$ cat src/rtl/tape_arbiter.sv
// Tape RAM arbiter: the core owns the single RAM port by default, and host
// accesses steal one cycle each, spaced by a minimum number of core-owned cycles.
module tape_arbiter #(
    parameter int unsigned ADDR_W   = 8,
    parameter int unsigned DATA_W   = 8,
    parameter int unsigned CORE_GAP = 2
) (
    input  logic              i_clock,
    input  logic              i_reset_n,
    input  logic              i_core_we,
    input  logic [ADDR_W-1:0] i_core_addr,
    input  logic [DATA_W-1:0] i_core_wdata,
    output logic [DATA_W-1:0] o_core_rdata,
    output logic              o_core_stall,
    input  logic              i_host_req,
    input  logic              i_host_we,
    input  logic [ADDR_W-1:0] i_host_addr,
    input  logic [DATA_W-1:0] i_host_wdata,
    output logic              o_host_ack,
    output logic [DATA_W-1:0] o_host_rdata,
    output logic              o_ram_we,
    output logic [ADDR_W-1:0] o_ram_addr,
    output logic [DATA_W-1:0] o_ram_wdata,
    input  logic [DATA_W-1:0] i_ram_rdata,
    output logic [15:0]       o_host_count
);

    localparam int unsigned GAP_W = 4;
    localparam int unsigned CNT_W = 16;

    typedef enum logic [1:0] {
        ST_CORE = 2'd0,
        ST_HOST = 2'd1,
        ST_ACK  = 2'd2
    } state_t;

    state_t            state_q, state_d;
    logic [GAP_W-1:0]  gap_q, gap_d;
    logic [DATA_W-1:0] host_rdata_q, host_rdata_d;
    logic [CNT_W-1:0]  host_count_q, host_count_d;
    logic              host_ack_q, host_ack_d;
    logic              core_stall_q, core_stall_d;

    // Next-state, gap spacing, read capture and access counting
    always_comb begin
        state_d      = state_q;
        gap_d        = gap_q;
        host_rdata_d = host_rdata_q;
        host_count_d = host_count_q;
        case (state_q)
            ST_CORE: begin
                if (gap_q != '0) begin
                    gap_d = gap_q - GAP_W'(1);
                end else if (i_host_req) begin
                    state_d = ST_HOST;
                end
            end
            ST_HOST: begin
                // The access completes even if the request drops during HOST
                state_d = ST_ACK;
                gap_d   = GAP_W'(CORE_GAP - 1);
                if (!i_host_we) begin
                    host_rdata_d = i_ram_rdata;
                end
                if (host_count_q != '1) begin
                    host_count_d = host_count_q + CNT_W'(1);
                end
            end
            ST_ACK: begin
                state_d = ST_CORE;
            end
            default: begin
                state_d = ST_CORE;
            end
        endcase
        // Status outputs are registered copies of the state being entered
        core_stall_d = (state_d == ST_HOST);
        host_ack_d   = (state_d == ST_ACK);
    end

    // State and output registers
    always_ff @(posedge i_clock or negedge i_reset_n) begin
        if (!i_reset_n) begin
            state_q      <= ST_CORE;
            gap_q        <= '0;
            host_rdata_q <= '0;
            host_count_q <= '0;
            host_ack_q   <= 1'b0;
            core_stall_q <= 1'b0;
        end else begin
            state_q      <= state_d;
            gap_q        <= gap_d;
            host_rdata_q <= host_rdata_d;
            host_count_q <= host_count_d;
            host_ack_q   <= host_ack_d;
            core_stall_q <= core_stall_d;
        end
    end

    // RAM port mux: host only during HOST, so a stalled core write never lands
    always_comb begin
        o_ram_we    = i_core_we;
        o_ram_addr  = i_core_addr;
        o_ram_wdata = i_core_wdata;
        if (state_q == ST_HOST) begin
            o_ram_we    = i_host_we;
            o_ram_addr  = i_host_addr;
            o_ram_wdata = i_host_wdata;
        end
    end

    assign o_core_rdata = i_ram_rdata;
    assign o_core_stall = core_stall_q;
    assign o_host_ack   = host_ack_q;
    assign o_host_rdata = host_rdata_q;
    assign o_host_count = host_count_q;

endmodule

$ cat config.mk
export PLATFORM = asap7
export DESIGN_NAME = tape_arbiter
export DESIGN_NICKNAME = d
export VERILOG_FILES = /design/src/rtl/tape_arbiter.sv
export SDC_FILE = /design/constraint.sdc
export NUM_CORES = 1
export LEC_CHECK = 0
export BUFFER_PORTS_ARGS = -buffer_cell BUFx3_ASAP7_75t_R
export CORE_MARGIN = 2
export CORE_UTILIZATION = 25
export CORNER = BC
export CTS_CLUSTER_SIZE = 16
export DETAILED_ROUTE_END_ITERATION = 7
export GPL_TIMING_DRIVEN = 0
export RECOVER_POWER = 25
export SKIP_CTS_REPAIR_TIMING = 1
export SLEW_MARGIN = 20
export SYNTH_ARGS = -nofsm -noshare
export SYNTH_HDL_FRONTEND = slang
export SYNTH_SLANG_ARGS = --single-unit
$ cat constraint.sdc
# times in ps, capacitances in fF
create_clock -name i_clock -period 245 [get_ports i_clock]
set_input_delay 36.75 -clock i_clock [delete_from_list [all_inputs] [get_ports i_clock]]
set_output_delay 36.75 -clock i_clock [all_outputs]
set_load 2 [all_outputs]
$ cat asap7_excerpts/config.mk
# Some lines of asap7/config.mk
# A value set with ?= is a default, which the design's own settings replace.
export DONT_USE_CELLS          = *x1p*_ASAP7* *xp*_ASAP7*
export DONT_USE_CELLS          += SDF* ICG*
export IO_PLACER_H             ?= M4
export IO_PLACER_V             ?= M5
export MIN_ROUTING_LAYER       ?= M2
export MIN_CLK_ROUTING_LAYER   ?= M4
export MAX_ROUTING_LAYER       ?= M7
$ cat asap7_excerpts/tech.lef
# Some lines of asap7/lef/asap7_tech_1x_201209.lef
LAYER M1
  TYPE ROUTING ;
  DIRECTION VERTICAL ;
  PITCH 0.036 ;
  WIDTH 0.018 ;
END M1
LAYER M2
  TYPE ROUTING ;
  DIRECTION HORIZONTAL ;
  WIDTH 0.018 ;
  PITCH 0.045 0.036 ;
END M2
LAYER M3
  TYPE ROUTING ;
  DIRECTION VERTICAL ;
  PITCH 0.036 ;
  WIDTH 0.018 ;
END M3
LAYER M4
  TYPE ROUTING ;
  DIRECTION HORIZONTAL ;
  PITCH 0.048 ;
  WIDTH 0.024 ;
END M4
LAYER M5
  TYPE ROUTING ;
  DIRECTION VERTICAL ;
  PITCH 0.048 ;
  WIDTH 0.024 ;
END M5
LAYER M6
  TYPE ROUTING ;
  DIRECTION HORIZONTAL ;
  PITCH 0.064 ;
  WIDTH 0.032 ;
END M6
LAYER M7
  TYPE ROUTING ;
  DIRECTION VERTICAL ;
  PITCH 0.064 ;
  WIDTH 0.032 ;
  TYPE ROUTING ;
  DIRECTION VERTICAL ;
END M7
# Some lines of asap7/lef/asap7sc7p5t_28_R_1x_220121a.lef
SITE asap7sc7p5t
  CLASS CORE ;
  SIZE 0.054 BY 0.270 ;
END asap7sc7p5t
$ cat asap7_excerpts/setRC.tcl
# Some lines of asap7/setRC.tcl
# Resistance in kohm and capacitance in fF, per um of wire. Final timing uses extracted values instead.
set_layer_rc -layer M2 -resistance 4.62311E-02 -capacitance 1.84542E-01
set_layer_rc -layer M3 -resistance 3.63251E-02 -capacitance 1.53955E-01
set_layer_rc -layer M4 -resistance 2.03083E-02 -capacitance 1.89434E-01
set_layer_rc -layer M5 -resistance 1.93005E-02 -capacitance 1.71593E-01
set_layer_rc -layer M6 -resistance 1.18619E-02 -capacitance 1.76146E-01
set_layer_rc -layer M7 -resistance 1.25311E-02 -capacitance 1.47030E-01
set_wire_rc -signal -resistance 3.23151E-02 -capacitance 1.73323E-01
set_wire_rc -clock -resistance 5.13971E-02 -capacitance 1.44549E-01
$ cat asap7_excerpts/cells.lib
/* Excerpt of the cell library that the flow read, with its values unchanged. Cells: for some kinds
   of gate, the type with the most instances after synthesis of the first run. It also covers part
   of the worst setup path after synthesis of the first run. Delay tables are given for some arcs of
   that path, cut to the rows and columns near its slews and loads. Further tables are examples,
   with their first few index points only. All files have the units and conditions of the first.
   Other cells, attributes and tables are omitted. */
/* asap7/lib/NLDM/asap7sc7p5t_INVBUF_RVT_FF_nldm_220122.lib.gz */
library (asap7sc7p5t_INVBUF_RVT_FF_nldm_211120) {
  delay_model : table_lookup;
  capacitive_load_unit (1,ff);
  leakage_power_unit : "1pW";
  time_unit : "1ps";
  voltage_unit : "1V";
  input_threshold_pct_fall : 50;
  input_threshold_pct_rise : 50;
  nom_temperature : 0;
  nom_voltage : 0.77;
  output_threshold_pct_fall : 50;
  output_threshold_pct_rise : 50;
  slew_lower_threshold_pct_fall : 10;
  slew_lower_threshold_pct_rise : 10;
  slew_upper_threshold_pct_fall : 90;
  slew_upper_threshold_pct_rise : 90;
  operating_conditions (PVT_0P77V_0C) {
    process : 1;
    temperature : 0;
    voltage : 0.77;
  }
  cell (INVx1_ASAP7_75t_R) {
    area : 0.04374;
    leakage_power () {
      value : 32.6162;
    }
    pin (Y) {
      direction : output;
      function : "!A";
      max_capacitance : 46.08;
    }
    pin (A) {
      direction : input;
      capacitance : 0.683716;
    }
  }
}
/* asap7/lib/NLDM/asap7sc7p5t_SIMPLE_RVT_FF_nldm_211120.lib.gz */
library (asap7sc7p5t_SIMPLE_RVT_FF_nldm_250407) {
  lu_table_template (delay_template_7x7) {
    variable_1 : input_net_transition;
    variable_2 : total_output_net_capacitance;
  }
  cell (AND3x1_ASAP7_75t_R) {
    area : 0.08748;
    cell_leakage_power : 64.4823;
    leakage_power () {
      value : 64.4823;
    }
    pin (Y) {
      direction : output;
      function : "(A * B * C)";
      max_capacitance : 46.08;
    }
    pin (A) {
      direction : input;
      capacitance : 0.653322;
    }
    pin (B) {
      direction : input;
      capacitance : 0.612447;
    }
    pin (C) {
      direction : input;
      capacitance : 0.645417;
    }
  }
  cell (OR3x1_ASAP7_75t_R) {
    area : 0.08748;
    pin (Y) {
      direction : output;
      function : "(A) + (B) + (C)";
      max_capacitance : 46.08;
      timing () {
        related_pin : "C";
        timing_sense : positive_unate;
        timing_type : combinational;
        cell_fall (delay_template_7x7) {
          index_1 ("10, 20");
          index_2 ("1.44, 2.88, 5.76");
          values ( \
            "23.1986, 27.4568, 34.8433", \
            "24.8895, 29.1497, 36.5426" \
          );
        }
      }
    }
    pin (A) {
      direction : input;
      capacitance : 0.653695;
    }
    pin (B) {
      direction : input;
      capacitance : 0.613187;
    }
    pin (C) {
      direction : input;
      capacitance : 0.646268;
    }
  }
  cell (OR4x2_ASAP7_75t_R) {
    area : 0.11664;
    pin (Y) {
      direction : output;
      function : "(A) + (B) + (C) + (D)";
      max_capacitance : 92.16;
      timing () {
        related_pin : "A";
        timing_sense : positive_unate;
        timing_type : combinational;
        cell_fall (delay_template_7x7) {
          index_1 ("20, 40");
          index_2 ("2.88, 5.76");
          values ( \
            "34.8224, 40.0703", \
            "40.4556, 45.665" \
          );
        }
      }
    }
    pin (A) {
      direction : input;
      capacitance : 0.656953;
    }
    pin (B) {
      direction : input;
      capacitance : 0.61397;
    }
    pin (C) {
      direction : input;
      capacitance : 0.611683;
    }
    pin (D) {
      direction : input;
      capacitance : 0.629715;
    }
  }
  cell (OR5x1_ASAP7_75t_R) {
    area : 0.11664;
    pin (Y) {
      direction : output;
      function : "(A) + (B) + (C) + (D) + (E)";
      max_capacitance : 46.08;
      timing () {
        related_pin : "C";
        timing_sense : positive_unate;
        timing_type : combinational;
        cell_fall (delay_template_7x7) {
          index_1 ("20, 40");
          index_2 ("0.72, 1.44, 2.88, 5.76");
          values ( \
            "32.4741, 35.6496, 40.7989, 49.2955", \
            "35.7405, 38.9704, 44.1566, 52.6885" \
          );
        }
      }
    }
    pin (A) {
      direction : input;
      capacitance : 0.56734;
    }
    pin (B) {
      direction : input;
      capacitance : 0.522478;
    }
    pin (C) {
      direction : input;
      capacitance : 0.520474;
    }
    pin (D) {
      direction : input;
      capacitance : 0.52088;
    }
    pin (E) {
      direction : input;
      capacitance : 0.561649;
    }
  }
  cell (XNOR2x2_ASAP7_75t_R) {
    area : 0.16038;
    pin (Y) {
      direction : output;
      function : "(A * B) + (!A * !B)";
      max_capacitance : 92.16;
      timing () {
        related_pin : "B";
        timing_sense : non_unate;
        timing_type : combinational;
        cell_rise (delay_template_7x7) {
          index_1 ("10, 20");
          index_2 ("1.44, 2.88");
          values ( \
            "21.748, 24.0141", \
            "24.3823, 26.647" \
          );
        }
      }
    }
    pin (A) {
      direction : input;
      capacitance : 1.08224;
    }
    pin (B) {
      direction : input;
      capacitance : 1.01434;
    }
  }
}
/* asap7/lib/NLDM/asap7sc7p5t_SEQ_RVT_FF_nldm_220123.lib */
library (asap7sc7p5t_SEQ_RVT_FF_nldm_220123) {
  lu_table_template (delay_template_7x7) {
    variable_1 : input_net_transition;
    variable_2 : total_output_net_capacitance;
  }
  power_lut_template (passive_power_template_7x1) {
    variable_1 : input_transition_time;
  }
  cell (DFFASRHQNx1_ASAP7_75t_R) {
    area : 0.37908;
    leakage_power () {
      value : 190.671;
    }
    pin (QN) {
      direction : output;
      function : "IQN";
      max_capacitance : 46.08;
      timing () {
        related_pin : "CLK";
        timing_sense : non_unate;
        timing_type : rising_edge;
        cell_fall (delay_template_7x7) {
          index_1 ("5, 10");
          index_2 ("2.88, 5.76, 11.52");
          values ( \
            "46.7566, 56.3899, 71.9257", \
            "48.2945, 57.9249, 73.4601" \
          );
        }
      }
    }
    pin (CLK) {
      direction : input;
      capacitance : 0.503152;
      internal_power () {
        when : "(!D * !RESETN * !SETN * !QN)";
        rise_power (passive_power_template_7x1) {
          index_1 ("5, 10");
          values ( \
            "0.3345, 0.32966" \
          );
        }
      }
    }
    pin (D) {
      direction : input;
      capacitance : 0.623429;
    }
    pin (RESETN) {
      direction : input;
      capacitance : 0.802909;
    }
    pin (SETN) {
      direction : input;
      capacitance : 1.16446;
    }
    ff (IQN,IQNN) {
      clear : "!SETN";
      clocked_on : "CLK";
      next_state : "!D";
      preset : "!RESETN";
    }
  }
}
# Cells and area after synthesis of the first run, for the excerpt's cell types
[synth_cells_by_type]
columns = ["cell_type", "count", "area_um2"]
rows = [
  ["DFFASRHQNx1", 30, 11.372],
  ["INVx1", 29, 1.268],
  ["AND3x1", 21, 1.837],
  ["OR3x1", 15, 1.312],
  ["XNOR2x2", 7, 1.123],
  ["OR4x2", 2, 0.233],
  ["OR5x1", 2, 0.233],
  ["types not in the excerpt (18)", 83, 8.019],
  ["total", 189, 25.398],
]

# Slew, load and delay along the worst setup path after synthesis of the first run
# No wires, ideal clock.
[synth_launch]
kind = "reg2reg"
launch_clock_arrival_ps = 0.0
[synth_arcs]
columns = ["cell_type", "pins", "edge_in_out", "in_slew_ps", "fanout", "load_cap_fF", "cell_delay_ps", "out_arrival_ps"]
rows = [
  ["DFFASRHQNx1", "CLK->QN", "rise->fall", 0.0, 5, 3.65, 47.8, 47.8],
  ["OR4x2", "A->Y", "fall->fall", 30.5, 6, 4.45, 40.6, 88.4],
  ["OR5x1", "C->Y", "fall->fall", 20.1, 2, 1.73, 36.7, 125.1],
  ["OR3x1", "C->Y", "fall->fall", 17.0, 2, 1.47, 24.5, 149.6],
  ["XNOR2x2", "B->Y", "fall->rise", 13.0, 1, 0.62, 21.3, 170.8],
]
[synth_capture]
arrival_ps = 170.8
t_required_ps = 230.3
path_slack_ps = 59.5

==> flow_summary.ini, run 1 <==
[placed_design]
dp_cells = 384
portBuffers = 94
routabilityCongestion = 0.5145
dp_hpwl_um = 590.1
pre_cts_ws_ps = 45.70
dpl_cell_area_sq_um = 36.99

[timing]
rsz0062_at_grt = no
fin_crit_sh_pct = 94.99
finalSetupViolCount = 0
period_minus_slack_ps = 232.7
fin_skew_ps = 2.796
setup_slack_ps = 12.28
relSlewSlack_pct = 69.39
final_hold_viol_count = 0
maxSlewViolCount = 0
tns_ps = 0
worst_slew_pin_slew_ps = 97.95
fmax_mhz = 4297

[synth]
synth_warnings = 1
ys_seq_area_share_pct = 44.78
synth.top_cells.by_area = DFFASRHQNx1 (45%), AND3x1 (7.2%), AO21x1 (6.5%)
ys.flop_type = DFFASRHQNx1
synthCells = 189
ys_seq_elements = 30
yosysMostFrequentCell = DFFASRHQNx1
syn-cell-area_sq_um = 25.40
avgSynthCellArea_sq_um = 0.1344
synth_top_area_cell = DFFASRHQNx1
ys_top_cells_by_count = DFFASRHQNx1 (30), INVx1 (29), AND3x1 (21), AO21x1 (19)
synth_top_area_share_pct = 44.78
synth_cell_types = 25
async_reset_ff_share_pct = 100.0

[setup_path]
startpoint = o_core_stall$_DFF_PN0_
crit_arrival_ps = 196
worstSetupPathType = flop to output port
crit_path_end_kind = output port
cp-start-kind = flop
required_ps = 208
path_max_fanout = 10
r2r_start = o_host_count[4]$_DFFE_PN0P_

[clocking]
cts_root_buf = BUFx2
cts-buffers-inserted = 5
clk_pin_slew_ps = 20
clk_latency_ps = 37
cts_tree = done
cts_sinks = 30
htree_levels = 2
cts_buffer_depth = 2

[layout]
final_cells = 392
final_util_pct = 39.01
final_area_sq_um = 37.88
antenna_cells = 0
fill_cells = 496
multi_input_area_sq_um = 11.42
layout-drive-gt1-share_pct = 45.31
nets = 364
area_growth_pct = 49.14
register_area_sq_um = 11.37

[detailed_routing]
num_vias = 2149
vias_per_cell = 5.482
first_pass_iters = 3
drt_iter0_drc = 52
wl_per_cell_um = 1.768
wl_um = 693
antenna_left = 0
drc = 0

[power_and_ir_drop]
swShare_pct = 37.38
pwr-share-seq_pct = 29.2
ir_worst_vdd_mv = 4.910
pwr-share-clk_pct = 15.8
pwr-share-comb_pct = 55.0
leakagePower_nw = 20.13
power.switching_mw = 0.3334
internal-power_mw = 0.5584
power_density_mw_per_mm2 = 23540

[floorplan]
io_pins = 96
die_width_um = 14.08
die_h_um = 14.08
fp-row-count = 36
die-area_sq_um = 198.2
design.core.area_sq_um = 97.10
start_util_pct = 26.16

[global_route]
grt.overflow.total = 0
grt_pass1_wl_um = 1072
grt_util_all_layers_pct = 4.215
grt_max_degree = 31
grt_pass1_vias = 2081

[flow_run]
maxCapViolations = 0

[worst_hold_path]
hp-start = i_host_req
min_path_type = input pin to flop

[run_status]
status = complete, no violations
layout by cell type (no fill, tap or decap):
master,Yosys,routed
AND2x2,1,1
AND3x1,21,21
AND4x1,3,3
AO21x1,19,19
AO22x1,1,1
AOI21x1,4,4
BUFx12,0,1
BUFx2,15,22
BUFx3,0,93
BUFx6f,1,1
BUFx8,0,1
DFFASRHQNx1,30,30
INVx1,29,29
INVx2,2,2
NAND2x1,3,2
NAND2x2,0,1
NOR2x1,5,5
NOR3x1,1,1
OA211x2,1,1
OA21x2,9,9
OAI21x1,2,2
OR2x2,4,4
OR3x1,15,15
OR4x1,6,6
OR4x2,2,2
OR5x1,2,2
TIEHIx1,1,30
XNOR2x1,5,5
XNOR2x2,7,7
cell families after synthesis:
logic type | share of synthesized area (%)
other cells | 0.1722
flops | 44.78
xor+xnor | 7.865
buf+inv | 10.33
simple gates | 22.96
compound gates | 13.89
critical path: stages (launching register included):
cell         delay, ps
DFFASRHQNx1         55
INVx1               20
NAND2x2             22
BUFx2               29
AO21x1              17
BUFx3               14
sequential cells by signal, indices dropped and copies added (netlist names):
name / count
o_host_count: 16
o_host_rdata: 8
gap_q: 4
o_core_stall: 1
o_host_ack: 1
metal layers:
metal	track usage (%)	wire, um	share of wire [%]
M2	8.252	239	34
M3	7.640	296	43
M4	2.443	72	10
M5	2.582	85	12
M6	0	0	0
M7	0	0	0
per-stage QoR:
step | hold WS, ps | power [mW]
finish | 7.022 | 0.8918
global route | 4.791 | 0.9330
CTS | 4.391 | 0.9012
detailed placement | 39.82 | 0.7605
global placement | 39.54 | 0.7588
floorplan | 19.85 | 0.5687
power groups by stage:
stage | logic, mW | clock network, mW | registers (mW)
finish | 0.490 | 0.141 | 0.261
global placement | 0.494 | 0 | 0.265
CTS | 0.497 | 0.144 | 0.260
global route | 0.518 | 0.150 | 0.265
detailed placement | 0.496 | 0 | 0.265
floorplan | 0.310 | 0 | 0.259
path summary, 6_finish.rpt:
kind | endpoint | cells past startpoint | slack, ps
worst max-delay path | o_ram_wdata[3] | 5 | 12
worst min-delay path | o_core_stall$_DFF_PN0_ | 2 | 7
worst max register to register | o_host_count[11]$_DFFE_PN0P_ | 4 | 47
worst min register to register | o_host_count[15]$_DFFE_PN0P_ | 1 | 40
max in group asynchronous | gap_q[3]$_DFFE_PN0P_ | 1 | 211
min in group asynchronous | o_host_count[12]$_DFFE_PN0P_ | 1 | 12
layout make-up:
| cell class | count | area share, % |
|---|---|---|
| timing repair buffer | 94 | 21.67 |
| clock buffer | 8 | 2.232 |
| multi-input combinational | 111 | 30.14 |
| tie | 30 | 3.464 |
| sequential | 30 | 30.02 |
| buffer | 16 | 3.272 |
| tap | 72 | 5.543 |
| inverter | 31 | 3.657 |
Power figures use the tool's default switching activity.
==> inputs of run 2 (changes only) <==
--- a/config.mk
+++ b/config.mk
@@ -6,6 +6,7 @@
 export NUM_CORES = 1
 export LEC_CHECK = 0
 export BUFFER_PORTS_ARGS = -buffer_cell BUFx3_ASAP7_75t_R
+export CORE_ASPECT_RATIO = 1.4
 export CORE_MARGIN = 2
 export CORE_UTILIZATION = 25
 export CORNER = BC
==> constraint.sdc (replaced) <==
# times in ps, capacitances in fF
create_clock -name i_clock -period 245 [get_ports i_clock]
set_input_delay 36.75 -clock i_clock [delete_from_list [all_inputs] [get_ports i_clock]]
set_output_delay 36.75 -clock i_clock [all_outputs]
set_load 10 [all_outputs]
==> run 2 against run 1 <==
  * Hold slack got worse by 1.5 ps
  * Largest power group unchanged
  * Sequential share of layout area decreased by 0.24 points
  * Maximum frequency decreased by 0.38%
==> flow_summary.ini, run 2 (same netlist as run 1, synthesis figures left out) <==
[run_status]
status = complete, no violations

[floorplan]
die_width_um = 12.52
design.core.area_sq_um = 97.80
io_pins = 96
fp-row-count = 43
die-area_sq_um = 199.3
die_h_um = 15.93
start_util_pct = 25.97

[global_route]
grt_pass1_vias = 2086
grt_util_all_layers_pct = 4.445
grt_max_degree = 31
grt.overflow.total = 0
grt_pass1_wl_um = 1112

[clocking]
cts_sinks = 30
htree_levels = 2
clk_latency_ps = 40
cts_buffer_depth = 2
cts_tree = done
clk_pin_slew_ps = 14
cts-buffers-inserted = 5
cts_root_buf = BUFx4

[setup_path]
r2r_start = o_host_count[4]$_DFFE_PN0P_
required_ps = 208
crit_path_end_kind = output port
startpoint = o_host_ack$_DFF_PN0_
max_stage_delay_ps = 59
path_max_fanout = 10
path_cells = NAND2x2 > BUFx2 > AO21x1 > BUFx3
cp-start-kind = flop
worstSetupPathType = flop to output port
crit_arrival_ps = 197
cpMaxStageDelayCell = DFFASRHQNx1

[detailed_routing]
drc = 0
num_vias = 2110
first_pass_iters = 2
wl_per_cell_um = 1.773
antenna_left = 0
wl_um = 720
drt_iter0_drc = 16
vias_per_cell = 5.197

[layout]
area_growth_pct = 50.35
final_util_pct = 39.04
fill_cells = 527
nets = 365
final_common_cell = BUFx3
antenna_cells = 0
final_cell_mix = BUFx3 (94), DFFASRHQNx1 (30), TIEHIx1 (30), INVx1 (29), AND3x1 (21)
largest_reg_flops = 16
layout-drive-gt1-share_pct = 45.31

[power_and_ir_drop]
internal-power_mw = 0.5493
pwr-share-clk_pct = 10.4
power.switching_mw = 0.5818
power_density_mw_per_mm2 = 29620
pwr-share-seq_pct = 23.0
leakagePower_nw = 20.05
ir_worst_vdd_mv = 4.979
pwr-share-comb_pct = 66.6
swShare_pct = 51.43
p_total_mw = 1.131

[timing]
tns_ps = 0
fin_skew_ps = 2.110
fmax_mhz = 4281
finalSetupViolCount = 0
relSlewSlack_pct = 67.26
period_minus_slack_ps = 233.6
fin_crit_sh_pct = 95.35
setup_slack_ps = 11.39
rsz0062_at_grt = no
worst_slew_pin_slew_ps = 104.8
maxSlewViolCount = 0
final_hold_viol_count = 0

[worst_hold_path]
min_path_type = input pin to flop
hp-start = i_host_req

[placed_design]
dp_hpwl_um = 598.8
routabilityCongestion = 0.5253
portBuffers = 94
pre_cts_ws_ps = 35.77

[flow_run]
maxCapViolations = 0
## run 2: worst paths after layout
path | endpoint | slack, ps | cells past startpoint
max | o_ram_addr[7] | 11 | 4
min | o_core_stall$_DFF_PN0_ | 6 | 2
max reg2reg | o_host_count[11]$_DFFE_PN0P_ | 50 | 4
min reg2reg | o_host_count[15]$_DFFE_PN0P_ | 40 | 1
max in group asynchronous | gap_q[0]$_DFFE_PN0P_ | 211 | 1
min in group asynchronous | o_host_count[15]$_DFFE_PN0P_ | 10 | 1
## run 2: final cells by class
cell class                 instances  area (sq um)  area share [%]
inverter                          31         1.385           3.627
timing repair buffer              95         8.296           21.73
clock buffer                       7        0.6561           1.718
buffer                            16         1.239           3.246
sequential                        30         11.37           29.78
multi-input combinational        111         11.42           29.90
tap                               86         2.508           6.567
tie                               30         1.312           3.436
## run 2: critical path: cells and delay by family, from the launching register on
family | cells | cell delay, ps
buf+inv | 2 | 50
simple gates | 1 | 28
compound gates | 1 | 17
flops | 1 | 59
## run 2: metal layers
layer  vias up  global-route usage (%)  part of all wire (%)  wire length, um
M7           -                       0                     0                0
M6           0                       0                     0                0
M5           0                   2.296                   7.1               51
M4          41                   2.343                    14               99
M3         121                   8.190                    43              309
M2        1106                   9.117                    36              261
M1         842                       -                     -                -
## run 2: power by group through the flow
stage	Clock, mW	Combinational, mW	Sequential, mW
detailed placement	0	0.754	0.266
global placement	0	0.753	0.265
floorplan	0	0.563	0.259
CTS	0.121	0.755	0.262
finish	0.117	0.754	0.260
global route	0.127	0.783	0.264
## run 2: per-stage QoR
stage,instances,area [sq um],hold WS [ps]
6_report,406,38.19,5.523
5_1_grt,406,38.19,3.280
4_1_cts,405,38.05,4.135
3_5_place_dp,398,37.40,40.43
3_3_place_gp,398,37.40,39.58
2_1_floorplan,218,26.67,19.85
